This run uses the ASAP7 PDK with modified .lib files. The gates' delay, capacitance and power values were changed, so the results differ from those of the original ASAP7. The other PDK files (.lef, .gds, wire RC) are unchanged.

**src/rtl/fnd_scan_controller.sv**
```systemverilog
// Four-digit FND scan driver: prescaled digit stepping, frame-latched value/dp,
// and registered select/nibble/dp/blank outputs that always change together.
module fnd_scan_controller #(
  parameter int TICK_DIV      = 100_000,
  parameter bit BLANK_LEADING = 1'b1
) (
  input  logic        i_clk,
  input  logic        i_reset,
  input  logic        i_enable,
  input  logic [15:0] i_value,
  input  logic [3:0]  i_dpMask,
  output logic [1:0]  o_select,
  output logic [3:0]  o_digitValue,
  output logic        o_dp,
  output logic        o_blank,
  output logic        o_frameStart
);

  localparam int PS_W = (TICK_DIV > 1) ? $clog2(TICK_DIV) : 1;
  localparam logic [PS_W-1:0] PS_LAST = PS_W'(TICK_DIV - 1);

  typedef enum logic [1:0] {S0 = 2'd0, S1 = 2'd1, S2 = 2'd2, S3 = 2'd3} scan_state_t;

  scan_state_t     state_q, state_d;
  logic [PS_W-1:0] presc_q, presc_d;
  logic [15:0]     shadow_val_q, shadow_val_d;
  logic [3:0]      shadow_dp_q, shadow_dp_d;
  logic [3:0]      digit_q, digit_d;
  logic            dp_q, dp_d;
  logic            blank_q, blank_d;
  logic            frame_q, frame_d;

  logic            tick;
  logic            wrap;
  logic [15:0]     src_val;
  logic [3:0]      src_dp;

  function automatic logic [3:0] nibble_of(input logic [15:0] val, input logic [1:0] sel);
    return val[{sel, 2'b00} +: 4];
  endfunction

  // A digit is dark only when it and every more-significant nibble are zero.
  function automatic logic blank_of(input logic [15:0] val, input logic [1:0] sel);
    logic b;
    case (sel)
      2'd1:    b = (val[15:4] == 12'h000);
      2'd2:    b = (val[15:8] == 8'h00);
      2'd3:    b = (val[15:12] == 4'h0);
      default: b = 1'b0;
    endcase
    return b && (BLANK_LEADING != 1'b0);
  endfunction

  assign tick    = i_enable && (presc_q == PS_LAST);
  assign wrap    = tick && (state_q == S3);
  assign src_val = wrap ? i_value : shadow_val_q;
  assign src_dp  = wrap ? i_dpMask : shadow_dp_q;

  always_comb begin
    state_d      = state_q;
    presc_d      = presc_q;
    shadow_val_d = shadow_val_q;
    shadow_dp_d  = shadow_dp_q;
    digit_d      = digit_q;
    dp_d         = dp_q;
    blank_d      = blank_q;
    frame_d      = 1'b0;

    if (i_enable) begin
      presc_d = (presc_q == PS_LAST) ? '0 : presc_q + PS_W'(1);
    end

    if (tick) begin
      case (state_q)
        S0:      state_d = S1;
        S1:      state_d = S2;
        S2:      state_d = S3;
        default: state_d = S0;
      endcase
      digit_d = nibble_of(src_val, state_d);
      dp_d    = src_dp[state_d];
      blank_d = blank_of(src_val, state_d);
    end

    if (wrap) begin
      shadow_val_d = i_value;
      shadow_dp_d  = i_dpMask;
      frame_d      = 1'b1;
    end
  end

  always_ff @(posedge i_clk) begin
    if (i_reset) begin
      state_q      <= S0;
      presc_q      <= '0;
      shadow_val_q <= '0;
      shadow_dp_q  <= '0;
      digit_q      <= '0;
      dp_q         <= 1'b0;
      blank_q      <= 1'b0;
      frame_q      <= 1'b0;
    end else begin
      state_q      <= state_d;
      presc_q      <= presc_d;
      shadow_val_q <= shadow_val_d;
      shadow_dp_q  <= shadow_dp_d;
      digit_q      <= digit_d;
      dp_q         <= dp_d;
      blank_q      <= blank_d;
      frame_q      <= frame_d;
    end
  end

  assign o_select     = state_q;
  assign o_digitValue = digit_q;
  assign o_dp         = dp_q;
  assign o_blank      = blank_q;
  assign o_frameStart = frame_q;

endmodule
```
**config.mk**
```make
export PLATFORM = asap7
export DESIGN_NAME = fnd_scan_controller
export DESIGN_NICKNAME = d
export VERILOG_FILES = /design/src/rtl/fnd_scan_controller.sv
export SDC_FILE = /design/constraint.sdc
export NUM_CORES = 1
export LEC_CHECK = 0
export ABC_AREA = 1
export BUFFER_PORTS_ARGS = -buffer_cell BUFx2_ASAP7_75t_R
export CAP_MARGIN = 0
export CORE_UTILIZATION = 40
export CORNER = TC
export CTS_CLUSTER_DIAMETER = 20
export CTS_CLUSTER_SIZE = 16
export DETAILED_ROUTE_END_ITERATION = 12
export PLACE_DENSITY = 0.72
export SLEW_MARGIN = 20
export SYNTH_ARGS = -nofsm -noshare
export SYNTH_HDL_FRONTEND = slang
export SYNTH_SLANG_ARGS = --single-unit
export TC_NLDM_LIB_FILES = /design/modified/asap7sc7p5t_AO_RVT_TT_nldm_211120.lib /design/modified/asap7sc7p5t_INVBUF_RVT_TT_nldm_220122.lib /design/modified/asap7sc7p5t_OA_RVT_TT_nldm_211120.lib /design/modified/asap7sc7p5t_SIMPLE_RVT_TT_nldm_211120.lib /design/modified/asap7sc7p5t_SEQ_RVT_TT_nldm_220123.lib
```
**constraint.sdc**
```tcl
# times in ps, capacitances in fF
create_clock -name i_clk -period 208 [get_ports i_clk]
set_input_delay 20.8 -clock i_clk [delete_from_list [all_inputs] [get_ports i_clk]]
set_output_delay 20.8 -clock i_clk [all_outputs]
set_load 3 [all_outputs]
```
**asap7_excerpts/config.mk**
```make
# From asap7/config.mk (excerpt)
# A value set with ?= is a default, which the design's own settings replace.
export DONT_USE_CELLS          = *x1p*_ASAP7* *xp*_ASAP7*
export DONT_USE_CELLS          += SDF* ICG*
export IO_PLACER_H             ?= M4
export IO_PLACER_V             ?= M5
export PLACE_DENSITY ?= 0.60
export MIN_ROUTING_LAYER       ?= M2
export MIN_CLK_ROUTING_LAYER   ?= M4
export MAX_ROUTING_LAYER       ?= M7
```
**asap7_excerpts/tech.lef**
```lef
# From asap7/lef/asap7_tech_1x_201209.lef (excerpt)
LAYER M2
  TYPE ROUTING ;
  DIRECTION HORIZONTAL ;
  WIDTH 0.018 ;
  PITCH 0.045 0.036 ;
END M2
LAYER M3
  TYPE ROUTING ;
  DIRECTION VERTICAL ;
  PITCH 0.036 ;
  WIDTH 0.018 ;
END M3
LAYER M4
  TYPE ROUTING ;
  DIRECTION HORIZONTAL ;
  PITCH 0.048 ;
  WIDTH 0.024 ;
END M4
LAYER M5
  TYPE ROUTING ;
  DIRECTION VERTICAL ;
  PITCH 0.048 ;
  WIDTH 0.024 ;
END M5
LAYER M6
  TYPE ROUTING ;
  DIRECTION HORIZONTAL ;
  PITCH 0.064 ;
  WIDTH 0.032 ;
END M6
LAYER M7
  TYPE ROUTING ;
  DIRECTION VERTICAL ;
  PITCH 0.064 ;
  WIDTH 0.032 ;
  TYPE ROUTING ;
  DIRECTION VERTICAL ;
END M7
# From asap7/lef/asap7sc7p5t_28_R_1x_220121a.lef (excerpt)
SITE asap7sc7p5t
  CLASS CORE ;
  SIZE 0.054 BY 0.270 ;
END asap7sc7p5t
```
**asap7_excerpts/setRC.tcl**
```tcl
# From asap7/setRC.tcl (excerpt)
# kohm/um and fF/um, for estimates until the routed wires are extracted.
set_layer_rc -layer M2 -resistance 4.62311E-02 -capacitance 1.84542E-01
set_layer_rc -layer M3 -resistance 3.63251E-02 -capacitance 1.53955E-01
set_layer_rc -layer M4 -resistance 2.03083E-02 -capacitance 1.89434E-01
set_layer_rc -layer M5 -resistance 1.93005E-02 -capacitance 1.71593E-01
set_layer_rc -layer M6 -resistance 1.18619E-02 -capacitance 1.76146E-01
set_layer_rc -layer M7 -resistance 1.25311E-02 -capacitance 1.47030E-01
set_wire_rc -signal -resistance 3.23151E-02 -capacitance 1.73323E-01
set_wire_rc -clock -resistance 5.13971E-02 -capacitance 1.44549E-01
```
**asap7_excerpts/modified/cells.lib**
```liberty
/* modified .lib (not the original values) */
/* Excerpt of the modified library that the flow read. Cells: for some kinds of gate, the type with
   the most instances after synthesis of the first run. Some cells of the worst setup path after
   layout of the first run are included. Some of that path's arcs have their delay table, with only
   the index points near the path's slews and loads. Further tables are examples, with their first
   few index points only. All files have the units and conditions of the first. Other cells,
   attributes and tables are omitted. */
/* /design/modified/asap7sc7p5t_AO_RVT_TT_nldm_211120.lib (modified) */
library (asap7sc7p5t_AO_RVT_TT_nldm_211120) {
  delay_model : table_lookup;
  capacitive_load_unit (1,ff);
  leakage_power_unit : "1pW";
  time_unit : "1ps";
  voltage_unit : "1V";
  nom_voltage : 0.7;
  lu_table_template (delay_template_7x7_x1) {
    variable_1 : input_net_transition;
    variable_2 : total_output_net_capacitance;
  }
  cell (AO21x1_ASAP7_75t_R) {
    area : 0.08748;
    leakage_power () {
      value : 126.186;
    }
    pin (Y) {
      direction : output;
      function : "(A1 * A2) + (B)";
      timing () {
        related_pin : "A1";
        timing_sense : positive_unate;
        timing_type : combinational;
        cell_rise (delay_template_7x7_x1) {
          index_1 ("5, 10");
          index_2 ("0.72, 1.44, 2.88");
          values ( \
            "10.602, 12.6828, 16.464", \
            "11.3064, 13.3863, 17.164" \
          );
        }
      }
    }
    pin (A1) {
      direction : input;
      capacitance : 0.656109;
    }
    pin (A2) {
      direction : input;
      capacitance : 0.672624;
    }
    pin (B) {
      direction : input;
      capacitance : 0.67347;
    }
  }
}
/* /design/modified/asap7sc7p5t_INVBUF_RVT_TT_nldm_220122.lib (modified) */
library (asap7sc7p5t_INVBUF_RVT_TT_nldm_211120) {
  lu_table_template (delay_template_7x7_x1) {
    variable_1 : input_net_transition;
    variable_2 : total_output_net_capacitance;
  }
  power_lut_template (power_template_7x7_x1) {
    variable_1 : input_transition_time;
    variable_2 : total_output_net_capacitance;
  }
  cell (BUFx2_ASAP7_75t_R) {
    area : 0.0729;
    leakage_power () {
      value : 129.605;
    }
    pin (Y) {
      direction : output;
      function : "A";
    }
    pin (A) {
      direction : input;
      capacitance : 0.502222;
    }
  }
  cell (BUFx6f_ASAP7_75t_R) {
    area : 0.1458;
    pin (Y) {
      direction : output;
      function : "A";
      timing () {
        related_pin : "A";
        timing_sense : positive_unate;
        timing_type : combinational;
        cell_rise (delay_template_7x7_x1) {
          index_1 ("5, 10, 20");
          index_2 ("23.04, 46.08");
          values ( \
            "21.9826, 33.6212", \
            "23.2812, 34.9271", \
            "25.7345, 37.3168" \
          );
        }
      }
    }
    pin (A) {
      direction : input;
      capacitance : 1.1307;
    }
  }
  cell (INVx1_ASAP7_75t_R) {
    area : 0.04374;
    leakage_power () {
      value : 53.2052;
    }
    pin (Y) {
      direction : output;
      function : "!A";
      internal_power () {
        related_pin : "A";
        rise_power (power_template_7x7_x1) {
          index_1 ("5, 10");
          index_2 ("0.72, 1.44, 2.88");
          values ( \
            "0.134949, 0.13848, 0.140866", \
            "0.129023, 0.132354, 0.133374" \
          );
        }
      }
    }
    pin (A) {
      direction : input;
      capacitance : 0.588932;
    }
  }
  cell (INVx3_ASAP7_75t_R) {
    area : 0.0729;
    pin (Y) {
      direction : output;
      function : "!A";
      timing () {
        related_pin : "A";
        timing_sense : negative_unate;
        timing_type : combinational;
        cell_rise (delay_template_7x7_x1) {
          index_1 ("20, 40");
          index_2 ("2.88, 5.76, 11.52");
          values ( \
            "10.0906, 13.6727, 19.7482", \
            "13.666, 18.5635, 25.841" \
          );
        }
      }
    }
    pin (A) {
      direction : input;
      capacitance : 1.67852;
    }
  }
}
/* /design/modified/asap7sc7p5t_OA_RVT_TT_nldm_211120.lib (modified) */
library (asap7sc7p5t_OA_RVT_TT_nldm_211120) {
  lu_table_template (delay_template_7x7_x1) {
    variable_1 : input_net_transition;
    variable_2 : total_output_net_capacitance;
  }
  cell (OAI21x1_ASAP7_75t_R) {
    area : 0.11664;
    leakage_power () {
      value : 119.072;
    }
    pin (Y) {
      direction : output;
      function : "(!A1 * !A2) + (!B)";
      timing () {
        related_pin : "A2";
        timing_sense : negative_unate;
        timing_type : combinational;
        cell_fall (delay_template_7x7_x1) {
          index_1 ("5, 10, 20");
          index_2 ("0.72, 1.44, 2.88");
          values ( \
            "4.68325, 5.91617, 8.35228", \
            "5.39872, 6.64216, 9.09137", \
            "6.56027, 7.96388, 10.5329" \
          );
        }
      }
    }
    pin (A1) {
      direction : input;
      capacitance : 0.956664;
    }
    pin (A2) {
      direction : input;
      capacitance : 0.819147;
    }
    pin (B) {
      direction : input;
      capacitance : 1.07559;
    }
  }
}
/* /design/modified/asap7sc7p5t_SIMPLE_RVT_TT_nldm_211120.lib (modified) */
library (asap7sc7p5t_SIMPLE_RVT_TT_nldm_211120) {
  lu_table_template (delay_template_7x7_x1) {
    variable_1 : input_net_transition;
    variable_2 : total_output_net_capacitance;
  }
  power_lut_template (power_template_7x7_x1) {
    variable_1 : input_transition_time;
    variable_2 : total_output_net_capacitance;
  }
  cell (AND3x1_ASAP7_75t_R) {
    area : 0.08748;
    leakage_power () {
      value : 56.4256;
    }
    pin (Y) {
      direction : output;
      function : "(A * B * C)";
      timing () {
        related_pin : "A";
        timing_sense : positive_unate;
        timing_type : combinational;
        cell_rise (delay_template_7x7_x1) {
          index_1 ("5, 10, 20, 40, 80");
          index_2 ("0.72, 1.44, 2.88");
          values ( \
            "12.0468, 14.1271, 17.6848", \
            "12.7595, 14.8658, 18.3827", \
            "14.3358, 16.3816, 19.9331", \
            "17.0159, 19.1231, 22.7196", \
            "20.6399, 22.7513, 26.3773" \
          );
        }
      }
      internal_power () {
        related_pin : "C";
        rise_power (power_template_7x7_x1) {
          index_1 ("5, 10");
          index_2 ("0.72, 1.44, 2.88");
          values ( \
            "0.0874963, 0.091313, 0.0954153", \
            "0.0846191, 0.0882609, 0.0923878" \
          );
        }
      }
    }
    pin (A) {
      direction : input;
      capacitance : 0.507189;
    }
    pin (B) {
      direction : input;
      capacitance : 0.475593;
    }
    pin (C) {
      direction : input;
      capacitance : 0.474969;
    }
  }
  cell (NAND2x1_ASAP7_75t_R) {
    area : 0.08748;
    leakage_power () {
      value : 96.7096;
    }
    pin (Y) {
      direction : output;
      function : "(!A) + (!B)";
      timing () {
        related_pin : "A";
        timing_sense : negative_unate;
        timing_type : combinational;
        cell_rise (delay_template_7x7_x1) {
          index_1 ("5, 10");
          index_2 ("0.72, 1.44, 2.88");
          values ( \
            "10.0658, 12.9411, 18.5491", \
            "11.7297, 14.6994, 20.2887" \
          );
        }
      }
    }
    pin (A) {
      direction : input;
      capacitance : 0.841656;
    }
    pin (B) {
      direction : input;
      capacitance : 0.841781;
    }
  }
  cell (NOR2x1_ASAP7_75t_R) {
    area : 0.08748;
    leakage_power () {
      value : 77.139;
    }
    pin (Y) {
      direction : output;
      function : "(!A * !B)";
    }
    pin (A) {
      direction : input;
      capacitance : 1.04141;
    }
    pin (B) {
      direction : input;
      capacitance : 1.05787;
    }
  }
  cell (NOR2x2_ASAP7_75t_R) {
    area : 0.1458;
    pin (Y) {
      direction : output;
      function : "(!A * !B)";
      timing () {
        related_pin : "A";
        timing_sense : negative_unate;
        timing_type : combinational;
        cell_rise (delay_template_7x7_x1) {
          index_1 ("5, 10, 20, 40");
          index_2 ("1.44, 2.88");
          values ( \
            "9.42473, 12.3153", \
            "10.9319, 13.8412", \
            "13.3093, 16.5588", \
            "16.4824, 20.3832" \
          );
        }
      }
    }
    pin (A) {
      direction : input;
      capacitance : 2.00802;
    }
    pin (B) {
      direction : input;
      capacitance : 2.13286;
    }
  }
  cell (OR3x1_ASAP7_75t_R) {
    area : 0.08748;
    leakage_power () {
      value : 53.3447;
    }
    pin (Y) {
      direction : output;
      function : "(A) + (B) + (C)";
      timing () {
        related_pin : "A";
        timing_sense : positive_unate;
        timing_type : combinational;
        cell_rise (delay_template_7x7_x1) {
          index_1 ("5, 10, 20");
          index_2 ("0.72, 1.44, 2.88");
          values ( \
            "9.57938, 11.7828, 15.9701", \
            "10.7859, 12.9851, 17.1791", \
            "12.8559, 15.0605, 19.259" \
          );
        }
      }
    }
    pin (A) {
      direction : input;
      capacitance : 0.585594;
    }
    pin (B) {
      direction : input;
      capacitance : 0.547531;
    }
    pin (C) {
      direction : input;
      capacitance : 0.547815;
    }
  }
  cell (XOR2x2_ASAP7_75t_R) {
    area : 0.16038;
    leakage_power () {
      value : 143.577;
    }
    pin (Y) {
      direction : output;
      function : "(A * !B) + (!A * B)";
      timing () {
        related_pin : "A";
        timing_sense : positive_unate;
        timing_type : combinational;
        when : "!B";
        cell_rise (delay_template_7x7_x1) {
          index_1 ("5, 10");
          index_2 ("1.44, 2.88, 5.76");
          values ( \
            "21.5015, 25.1481, 31.3977", \
            "22.6275, 26.2716, 32.5211" \
          );
        }
      }
    }
    pin (A) {
      direction : input;
      capacitance : 0.911629;
    }
    pin (B) {
      direction : input;
      capacitance : 0.962311;
    }
  }
}
/* /design/modified/asap7sc7p5t_SEQ_RVT_TT_nldm_220123.lib (modified) */
library (asap7sc7p5t_SEQ_RVT_TT_nldm_220123) {
  lu_table_template (delay_template_7x7) {
    variable_1 : input_net_transition;
    variable_2 : total_output_net_capacitance;
  }
  power_lut_template (passive_power_template_7x1) {
    variable_1 : input_transition_time;
  }
  cell (DFFHQNx1_ASAP7_75t_R) {
    area : 0.2916;
    leakage_power () {
      value : 188.384;
    }
    pin (QN) {
      direction : output;
      function : "IQN";
      timing () {
        related_pin : "CLK";
        timing_sense : non_unate;
        timing_type : rising_edge;
        cell_fall (delay_template_7x7) {
          index_1 ("10, 20, 40, 80");
          index_2 ("1.44, 2.88");
          values ( \
            "38.7512, 44.9055", \
            "41.1732, 47.3262", \
            "45.339, 51.4908", \
            "51.064, 57.2192" \
          );
        }
      }
    }
    pin (CLK) {
      direction : input;
      capacitance : 0.408273;
      internal_power () {
        when : "(!D * !QN)";
        fall_power (passive_power_template_7x1) {
          index_1 ("5, 10, 20");
          values ( \
            "0.832064, 0.827087, 0.818534" \
          );
        }
      }
    }
    pin (D) {
      direction : input;
      capacitance : 0.480587;
    }
    ff (IQN,IQNN) {
      clocked_on : "CLK";
      next_state : "!D";
    }
  }
}
```
Results with the modified .lib:
# Cells and area after synthesis of the first run, for the excerpt's cell types
# lib_cell count area_um2
set synth_cell_usage {}
lappend synth_cell_usage {INVx1 79 3.455}
lappend synth_cell_usage {DFFHQNx1 46 13.414}
lappend synth_cell_usage {AND3x1 36 3.149}
lappend synth_cell_usage {OAI21x1 22 2.566}
lappend synth_cell_usage {AO21x1 21 1.837}
lappend synth_cell_usage {OR3x1 19 1.662}
lappend synth_cell_usage {NOR2x1 14 1.225}
lappend synth_cell_usage {NAND2x1 11 0.962}
lappend synth_cell_usage {BUFx2 6 0.437}
lappend synth_cell_usage {BUFx6f 4 0.583}
lappend synth_cell_usage {NOR2x2 3 0.437}
lappend synth_cell_usage {INVx3 3 0.219}
lappend synth_cell_usage {XOR2x2 1 0.160}
lappend synth_cell_usage {{other types (15)} 73 8.296}
lappend synth_cell_usage {total 338 38.404}

# Worst setup path after layout of the first run, arc by arc
# Loads are pin plus wire capacitance. Wire resistance can move a delay away from a plain table lookup.
dict set report layout_launch {
  path_kind {register -> register}
  launch_clock_arrival_ps 38.9
}
# lib_cell arc edges input_wire_delay_ps in_slew_ps fanout load_cap_fF arc_delay_ps
set layout_arcs {}
lappend layout_arcs {DFFHQNx1 {CLK to QN} {rise to fall} 0.0 28.3 1 1.86 44.6}
lappend layout_arcs {INVx3 {A to Y} {fall to rise} 0.2 21.2 7 4.16 11.6}
lappend layout_arcs {AND2x2 {B to Y} {rise to rise} 0.3 14.7 1 0.53 11.1}
lappend layout_arcs {AND2x2 {B to Y} {rise to rise} 0.0 4.4 2 1.68 10.8}
lappend layout_arcs {AND2x2 {B to Y} {rise to rise} 0.2 7.2 1 0.56 9.8}
lappend layout_arcs {AND3x1 {A to Y} {rise to rise} 0.0 4.4 1 1.16 13.2}
lappend layout_arcs {BUFx6f {A to Y} {rise to rise} 0.0 9.0 27 25.06 21.8}
lappend layout_arcs {AND3x1 {A to Y} {rise to rise} 4.8 36.4 2 2.39 20.8}
lappend layout_arcs {OAI21x1 {A2 to Y} {rise to fall} 0.5 15.6 1 2.21 8.6}
lappend layout_arcs {NOR2x2 {A to Y} {fall to rise} 0.2 11.7 1 1.12 10.7}
lappend layout_arcs {OAI21x1 {B to Y} {rise to fall} 0.0 11.1 1 1.22 6.8}
lappend layout_arcs {OAI21x1 {A2 to Y} {fall to rise} 0.2 8.0 1 0.63 6.4}
dict set report layout_path_end {
  arrival_time_ps 221.7
  t_required_ps 239.7
  setup_slack_ps 18.0
}

Results with the modified .lib:
==> results.tsv, run 1 <==
stage	metric	value	unit
status	run_status	complete, no violations	
logic_synthesis	synth_seq_cells	46	
timing	fin_ws	18.0	ps
logic_synthesis	synth_cell_type_count	28	
setup_path	required	240	ps
drt	dr_wl_m4	51	µm
setup_path	worst-setup-path-type	flop to flop	
pwr	vdd_drop_max	3.84	mV
cts	clk_pin_slew_worst_paths	28	ps
setup_path	cp-start-kind	flop	
timing	timing.slew.headroom	83.4	%
grt	grt_max_degree	28	
logic_synthesis	mappedNetlistNets	361	
placed_design	hpwlAfterDp	504	µm
floorplan	floorplan.die_area	139	µm²
finish	final_common_cell	INVx1	
finish	drive_gt1_share	26.9	%
cts	cts_buffer_depth	2	
logic_synthesis	yosysWarningCount	1	
cts	cts_max_level	2	
floorplan	floorplan.io_pins	32	
setup_path	worst_setup_path_end_kind	flop	
cts	cts_root_buffer	BUFx2	
cts	clock_latency	40	ps
floorplan	core-area	91.9	µm²
drt	drcViolationCount	0	
finish	net_total_in_the_final_layout	398	
floorplan	die_h	11.8	µm
timing	timing.setup.tns	0	ps
grt	gr-total-overflow	0	
finish	layout-area-overhead-vs-synth	10.7	%
timing	finalHoldViolations	0	
grt	globalRoute.busiestLayer	M2	
grt	globalRoutem2Util	14.3	%
finish	final_cell_mix	INVx1 (79), BUFx2 (46), DFFHQNx1 (46)	
setup_path	max_stage_delay	45	ps
drt	avgRoutedWirePerCell	1.49	µm
cts	number_of_buffers_inserted_during_clock_tree_synthesis	5	
finish	total_area_of_multi_input_combinational_cells	19.0	µm²
finish	ff_latch_area	13.4	µm²
setup_path	regToRegSetupSlack	18	ps
drt	route.layer.m2.wl	280	µm
drt	vias	2715	
grt	gr-usage-all-layers	6.21	%
placed_design	post_place_setup_slack	23.4	ps
logic_synthesis	synth_sequential_area_ratio	34.9	%
setup_path	critPathSlowestCell	DFFHQNx1	
timing	worst_slew_pin_slew	53.2	ps
floorplan	placement_rows	35	
floorplan	chipWidth	11.8	µm
setup_path	critical_path_arrival	222	ps
drt	antenna_violating_nets_post_route	0	
floorplan	initial_utilization	41.8	%
timing	finalSetupViolations	0	
cts	cts.sinks	46	
logic_synthesis	post_synth_instance_area	38.4	µm²
placed_design	buffer_ports.inserted	31	
grt	grt.m3_usage	12.4	%
drt	detailedRoute.firstPassIterationCount	2	
drt	drt_iter0_markers	78	
pwr	total_power	520	µW
timing	grt_setup_unrepaired	false	
worst_hold_path	path_class_of_the_lowest_slack_min_delay_path	input port to flop	
timing	minimum_clock_period	190	ps
finish	post_layout_instance_count_excluding_filler_cells	446	
timing	slew_viol_final	0	
timing	final_clock_period_utilization_by_the_worst_path	91.4	%
pwr	p_per_area	12200	mW/mm²
logic_synthesis	synth.avg_cell_area	0.114	µm²
logic_synthesis	post_synth_inst_count	338	
drt	avgViaCountPerCell	6.09	
cts	cts_tree	done	
flow_run	max_cap_violations	0	
setup_path	cp_cell_sequence	INVx3, AND2x2, AND2x2, AND2x2, AND3x1, BUFx6f, AND3x1, OAI21x1, NOR2x2, OAI21x1, OAI21x1	
grt	grt.m4_usage	1.69	%
grt	vias_in_the_first_global_route	2600	
timing	clock.fmax	5.26	GHz
finish	antenna_cells_inserted	0	
timing	skew	4.07	ps
pwr	p_leak	34.4	nW
timing	timing.hold.ws	2.73	ps
drt	dr_wl_m3	314	µm
setup_path	critical_path.max_fanout	27	
placed_design	numPlacedInstances	430	
finish	fillers	484	
grt	grt_pass1_wl	1120	µm
placed_design	place.gp.congestion	0.531	
drt	postRouteWirelength	665	µm
metrics by stage:
step | util (%) | area (µm²)
6_report | 46.3 | 42.5
5_1_grt | 46.3 | 42.5
4_1_cts | 46.3 | 42.5
3_5_place_dp | 45.0 | 41.4
3_3_place_gp | 45.0 | 41.4
2_1_floorplan | - | 38.4
cells in the mapped netlist (all sizes together):
master | instances | area, µm²
AND2 | 25 | 2.30
AND3 | 40 | 3.86
AND4 | 6 | 0.612
AND5 | 2 | 0.233
AO21 | 21 | 1.84
AO22 | 1 | 0.131
AOI21 | 14 | 1.63
BUF | 16 | 2.07
DFFHQN | 46 | 13.4
INV | 86 | 3.94
NAND2 | 11 | 0.962
NOR2 | 17 | 1.66
OA21 | 3 | 0.306
OA211 | 4 | 0.467
OAI21 | 22 | 2.57
OAI22 | 4 | 0.583
OR3 | 19 | 1.66
XOR2 | 1 | 0.160
timing repair:
action                                 in CTS  in global routing
setup buffers                               0                  0
gates resized for setup                     0                  0
hold buffers                                8                  0
endpoints found under the hold margin       8                  0
power breakdown:
| group | total [mW] | switching (mW) | internal [mW] |
|---|---|---|---|
| logic | 0.0247 | 0.0124 | 0.0123 |
| clock network | 0.116 | 0.0762 | 0.0396 |
| registers | 0.379 | 0.000869 | 0.378 |
critical path: cells and delay by family, from the launching register on:
| kind | cells | cell delay (ps) |
|---|---|---|
| compound gates | 3 | 22 |
| buf+inv | 2 | 33 |
| flops | 1 | 45 |
| simple gates | 6 | 76 |
registers in the layout, summed over array words and instances, names as in the netlist:
name and count:
shadow_val_q 16, o_dp 1, o_blank 1, shadow_dp_q 4, o_digitValue 4, o_select 2, presc_q 17, o_frameStart 1
worst paths after layout:
| path | startpoint | endpoint | depth (start not counted) |
|---|---|---|---|
| max reg2reg | presc_q[7] | o_blank | 11 |
| min reg2reg | presc_q[2] | presc_q[2] | 1 |
| max | presc_q[7] | o_blank | 11 |
| min | i_reset | shadow_val_q[1] | 4 |
logic make-up after synthesis:
kind of cell	after synthesis	share of synthesized area [%]
flops	46	34.9
buf+inv	102	15.6
compound gates	69	19.6
simple gates	120	29.4
xor+xnor	1	0.418
cell type report:
| cell class | instances | share of cell area, % |
|---|---|---|
| Clock inverter | 1 | 0.171 |
| Sequential cell | 46 | 31.5 |
| Multi-Input combinational cell | 190 | 44.6 |
| Inverter | 86 | 9.26 |
| Clock buffer | 7 | 1.20 |
| Timing Repair Buffer | 46 | 8.40 |
| Tap cell | 70 | 4.80 |
per-layer routing:
metal,up-vias,part of all wire (%)
M6,0,0
M3,127,47
M7,-,0
M1,1140,-
M5,0,2.9
M2,1429,42
M4,19,7.7
No activity file was read; power rests on OpenSTA's default activity.
==> inputs of run 2 (changes only) <==
==> constraint.sdc (replaced) <==
# times in ps, capacitances in fF
create_clock -name i_clk -period 180 [get_ports i_clk]
set_input_delay 18 -clock i_clk [delete_from_list [all_inputs] [get_ports i_clk]]
set_output_delay 18 -clock i_clk [all_outputs]
set_load 3 [all_outputs]
Results with the modified .lib:
==> run 2 against run 1 <==
Effect of this change:
- sequential power rose by 16%
- die area is the same
- clock-buffer cell count is the same
- largest power group unchanged
- utilization is 2.9 points higher
- sequential share of layout area fell by 1.9 points
- non-clock buffer count rose by 21
- first-iteration DRC count is 55% lower
- sequential cell count is the same
- critical path depth stayed put
- power rose by 28%
==> results.tsv, run 2 (synthesis gave the netlist of run 1 again) <==
stage	metric	value	unit
status	run_status	complete, no violations	
floorplan	chipWidth	11.8	µm
grt	grt_pass1_wl	1130	µm
drt	antenna_violating_nets_post_route	0	
setup_path	critical_path_buf_inv_count	3	
drt	avgRoutedWirePerCell	1.48	µm
pwr	p_leak	39.6	nW
drt	postRouteWirelength	689	µm
timing	minimum_clock_period	174	ps
cts	clock_latency	41	ps
timing	timing.hold.ws	3.17	ps
pwr	power.share.switching	16.6	%
finish	final_common_cell	INVx1	
setup_path	critPathTopFamily	simple AND/OR/NAND/NOR gates	
cts	number_of_buffers_inserted_during_clock_tree_synthesis	5	
drt	detailedRoute.firstPassIterationCount	4	
timing	timing.setup.tns	0	ps
setup_path	required	211	ps
finish	layout-area-overhead-vs-synth	17.7	%
finish	final_cell_mix	INVx1 (77), BUFx2 (46), DFFHQNx1 (46)	
cts	cts_tree	done	
setup_path	worst_setup_path_end_kind	flop	
timing	worst_slew_pin_slew	50.3	ps
setup_path	cp_cell_sequence	INVx3, AND2x2, AND2x2, AND2x2, AND3x2, BUFx4f, AND3x1, OAI22x1, OAI21x1, INVx1, OAI21x1	
setup_path	worst-setup-path-type	flop to flop	
floorplan	die_h	11.8	µm
cts	cts_max_level	2	
pwr	power.share.combinational	4.6	%
timing	slew_viol_final	0	
timing	finalHoldViolations	0	
finish	biggestRegsByFlops	presc_q (17), shadow_val_q (16)	
drt	vias	2825	
floorplan	placement_rows	35	
pwr	netSwitchingPower	110	µW
grt	gr-total-overflow	0	
floorplan	floorplan.io_pins	32	
finish	net_total_in_the_final_layout	419	
timing	clock.fmax	5.74	GHz
finish	top_reg_by_flops	presc_q	
finish	largest_register_ffs	17	
timing	skew	4.43	ps
setup_path	critical_path_arrival	206	ps
grt	vias_in_the_first_global_route	2682	
floorplan	core-area	91.9	µm²
cts	cts_root_buffer	BUFx2	
drt	avgViaCountPerCell	6.05	
cts	cts_buffer_depth	2	
pwr	p_per_area	14700	mW/mm²
grt	grt_max_degree	18	
timing	grt_setup_unrepaired	false	
timing	final_clock_period_utilization_by_the_worst_path	96.8	%
placed_design	place.gp.congestion	0.553	
timing	finalSetupViolations	0	
pwr	seq_power_share	66.1	%
pwr	power_frac_clock	29.3	%
cts	clk_pin_slew_worst_paths	30	ps
drt	drcViolationCount	0	
placed_design	buffer_ports.inserted	31	
floorplan	initial_utilization	41.8	%
worst_hold_path	path_class_of_the_lowest_slack_min_delay_path	input port to flop	
finish	fillers	469	
placed_design	hpwlAfterDp	516	µm
setup_path	regToRegSetupSlack	6	ps
grt	gr-usage-all-layers	6.13	%
pwr	vdd_drop_max	4.06	mV
drt	drt_iter0_markers	35	
pwr	internal_power	553	µW
setup_path	max_stage_delay	45	ps
flow_run	max_cap_violations	0	
setup_path	critPathSlowestCell	DFFHQNx1	
timing	timing.slew.headroom	84.3	%
setup_path	crit_path_frequent_cell	AND2x2	
cts	cts.sinks	46	
setup_path	critical_path.max_fanout	7	
finish	drive_gt1_share	32.2	%
setup_path	cp-start-kind	flop	
floorplan	floorplan.die_area	139	µm²
finish	antenna_cells_inserted	0	
run 2: path summary, 6_finish.rpt:
kind / cells after the start / from / endpoint
setup / recovery: 11 / presc_q[7] / o_blank
hold / removal: 4 / i_enable / presc_q[14]
setup reg to reg: 11 / presc_q[7] / o_blank
hold reg to reg: 1 / presc_q[2] / presc_q[2]
run 2: cell type report:
| type | instances | area (µm²) | share of cell area, % |
|---|---|---|---|
| Clock buffer | 7 | 0.889 | 1.97 |
| Tap cell | 70 | 2.04 | 4.52 |
| Multi-Input combinational cell | 190 | 19.2 | 42.6 |
| Clock inverter | 1 | 0.0875 | 0.194 |
| Inverter | 86 | 3.98 | 8.81 |
| Sequential cell | 46 | 13.4 | 29.7 |
| Timing Repair Buffer | 67 | 5.53 | 12.2 |
run 2: timing repair:
action | 4_1_cts | 5_1_grt
hold endpoints to repair | 8 | 1
setup buffers | 0 | 9
hold buffers | 8 | 1
gates resized for setup | 0 | 9
setup endpoints to repair | 0 | 7
run 2: routing by layer:
| metal | wire, µm | vias to the layer above | GRT usage, % | share of wire (%) |
|---|---|---|---|---|
| M6 | 0 | 0 | 0 | 0 |
| M4 | 67 | 20 | 1.83 | 9.7 |
| M7 | 0 | - | 0 | 0 |
| M1 | - | 1182 | - | - |
| M2 | 288 | 1479 | 14.3 | 42 |
| M3 | 308 | 144 | 11.7 | 45 |
| M5 | 24 | 0 | 2.14 | 3.5 |
run 2: power by group through the flow:
stage	clock, mW	sequential [mW]	combinational (mW)
6_report	0.194	0.438	0.0306
5_1_grt	0.205	0.438	0.0321
2_1_floorplan	0	0.457	0.0154
4_1_cts	0.197	0.438	0.0295
3_5_place_dp	0	0.457	0.0263
3_3_place_gp	0	0.457	0.0261
run 2: worst register-to-register path, delay by kind of cell, from the launching register on:
| kind | cells | stage delay (ps) |
|---|---|---|
| AOI/OAI and AO/OA | 3 | 21 |
| and+or+nand+nor | 5 | 67 |
| DFF | 1 | 45 |
| buffers and inverters | 3 | 33 |
run 2: stage by stage:
step | power (mW) | instance area (µm²) | utilization, % | setup WS [ps] | cells
floorplan | 0.473 | 38.5 | - | 0.872 | 338
global placement | 0.483 | 42.4 | 46.1 | 7.52 | 439
detailed placement | 0.484 | 42.4 | 46.1 | 5.47 | 439
CTS | 0.664 | 43.9 | 47.8 | 0.881 | 455
global route | 0.675 | 45.2 | 49.2 | 0.105 | 467
finish | 0.663 | 45.2 | 49.2 | 5.81 | 467
==> inputs of run 3 (changes only) <==
==> constraint.sdc (replaced) <==
# times in ps, capacitances in fF
create_clock -name i_clk -period 180 [get_ports i_clk]
set_input_delay 54 -clock i_clk [delete_from_list [all_inputs] [get_ports i_clk]]
set_output_delay 54 -clock i_clk [all_outputs]
set_load 3 [all_outputs]
Results with the modified .lib:
==> run 3 against run 2 <==
Effect of this change:
- final cell count decreased by 0.43%
- wire length increased by 0.29%
- hold slack improved by 27 ps
- sequential power about the same
- combinational power decreased by 6%
- utilization decreased by 0.16 points
- critical path type is now flop to primary output
- largest power group unchanged
==> results.tsv, run 3 (synthesis gave the netlist of run 1 again) <==
stage	metric	value	unit
cts	clock_latency	41	ps
cts	number_of_buffers_inserted_during_clock_tree_synthesis	5	
finish	ff_latch_area	13.4	µm²
drt	detailedRoute.firstPassIterationCount	4	
grt	gr-total-overflow	0	
pwr	p_per_area	14300	mW/mm²
pwr	p_leak	40.3	nW
drt	avgViaCountPerCell	5.92	
cts	cts.sinks	46	
drt	antenna_violating_nets_post_route	0	
flow_run	max_cap_violations	0	
cts	cts_max_level	2	
cts	cts_buffer_depth	2	
floorplan	floorplan.die_area	139	µm²
setup_path	regToRegSetupSlack	4	ps
setup_path	worst-setup-path-type	flop to primary output	
pwr	vdd_drop_max	3.91	mV
finish	final_cell_mix	INVx1 (76), DFFHQNx1 (46), BUFx2 (34)	
timing	finalSetupViolations	0	
finish	biggestRegsByFlops	presc_q (17), shadow_val_q (16)	
timing	final_clock_period_utilization_by_the_worst_path	97.8	%
timing	timing.slew.headroom	85.3	%
grt	grt_pass1_wl	1170	µm
drt	route.layer.m2.wl	273	µm
grt	grt_max_degree	17	
floorplan	placement_rows	35	
setup_path	cp_cell_sequence	INVx3, BUFx6f, BUFx6f	
floorplan	die_h	11.8	µm
drt	vias	2755	
timing	clock.fmax	5.68	GHz
finish	antenna_cells_inserted	0	
setup_path	critPathSlowestCell	DFFHQNx1	
timing	slew_viol_final	0	
placed_design	postPlaceCellArea	43.1	µm²
cts	cts_root_buffer	BUFx2	
finish	drive_gt1_share	32.2	%
placed_design	buffer_ports.inserted	31	
setup_path	crit_path_frequent_cell	BUFx6f	
drt	dr_wl_m4	49	µm
placed_design	place.gp.congestion	0.557	
finish	net_total_in_the_final_layout	417	
finish	post_layout_instance_count_excluding_filler_cells	465	
cts	hold_buffers	0	
timing	worst_slew_pin_slew	47.1	ps
drt	dr_wl_m3	345	µm
finish	design_area	45.0	µm²
status	run_status	complete, no violations	
drt	drcViolationCount	0	
timing	grt_setup_unrepaired	true	
setup_path	critical_path_arrival	122	ps
pwr	total_power	642	µW
finish	final_common_cell	INVx1	
timing	minimum_clock_period	176	ps
finish	fillers	487	
drt	postRouteWirelength	691	µm
setup_path	max_stage_delay	48	ps
setup_path	worst_setup_path_end_kind	primary output	
placed_design	hpwlAfterDp	546	µm
drt	routed.top_layer	M5	
grt	gr-usage-all-layers	6.38	%
floorplan	core-area	91.9	µm²
setup_path	cp-start-kind	flop	
floorplan	initial_utilization	41.8	%
floorplan	chipWidth	11.8	µm
cts	cts_tree	done	
setup_path	critical_path.max_fanout	5	
finish	largest_register_ffs	17	
timing	skew	4.79	ps
setup_path	critical_path_buf_inv_count	3	
drt	drt_iter0_markers	33	
placed_design	numPlacedInstances	449	
timing	timing.setup.tns	0	ps
cts	clk_pin_slew_worst_paths	29	ps
drt	avgRoutedWirePerCell	1.49	µm
floorplan	floorplan.io_pins	32	
finish	total_area_of_multi_input_combinational_cells	19.1	µm²
worst_hold_path	path_class_of_the_lowest_slack_min_delay_path	input port to flop	
timing	finalHoldViolations	0	
setup_path	required	126	ps
finish	layout-area-overhead-vs-synth	17.3	%
finish	top_reg_by_flops	presc_q	
setup_path	critPathTopFamily	flip-flops	
grt	vias_in_the_first_global_route	2633	
## run 3: cell types whose count changed in the layout (fill, tap and decap cells not counted)
cell | before | now
AND3x2 | 2 | 3
AND3x4 | 5 | 4
BUFx10 | 1 | 2
BUFx16f | 1 | 0
BUFx2 | 46 | 34
BUFx3 | 21 | 30
BUFx4f | 1 | 0
BUFx6f | 4 | 6
INVx1 | 77 | 76
INVx2 | 5 | 6
INVx3 | 3 | 4
INVx5 | 1 | 0
## run 3: area by class of cell
class	instances	area share [%]
Tap cell	70	4.53
Multi-Input combinational cell	190	42.5
Sequential cell	46	29.8
Inverter	86	8.84
Clock inverter	1	0.162
Timing Repair Buffer	65	12.5
Clock buffer	7	1.72
## run 3: report_power, final
part	switching, mW	internal, mW
clock	0.0909	0.0843
sequential	0.00100	0.437
combinational	0.0143	0.0144
total	0.106	0.536
## run 3: repair_timing
item	in CTS	in global routing
setup buffers	2	7
setup endpoints to repair	4	8
pin swaps	0	1
resized for setup	6	8
## run 3: path summary, 6_finish.rpt
path               start          endpoint  cells past startpoint
max          o_select[0]       o_select[0]                      3
min          i_value[14]  shadow_val_q[14]                      4
max reg2reg   presc_q[4]   shadow_val_q[4]                      9
min reg2reg         o_dp              o_dp                      2
## run 3: per-layer routing
layer,vias to the layer above,GRT usage [%]
M7,-,0
M6,0,0
M5,0,1.81
M4,23,1.72
M3,116,13.4
M2,1438,14.0
M1,1178,-
## run 3: per-stage QoR
step	hold slack, ps	setup slack (ps)	util, %
2_1_floorplan	39.6	-4.19	-
3_3_place_gp	40.7	-5.67	47.0
3_5_place_dp	40.9	-7.95	47.0
4_1_cts	29.3	0.154	48.2
5_1_grt	28.7	-0.870	49.0
6_report	29.9	4.00	49.0
## run 3: worst reg2reg max path, stage by stage (launching register included)
cell	delay [ps]
DFFHQNx1	45
INVx2	10
AND2x2	11
AND3x4	16
AND3x2	18
BUFx6f	16
BUFx3	16
AOI21x1	7
OR3x1	22
INVx1	6
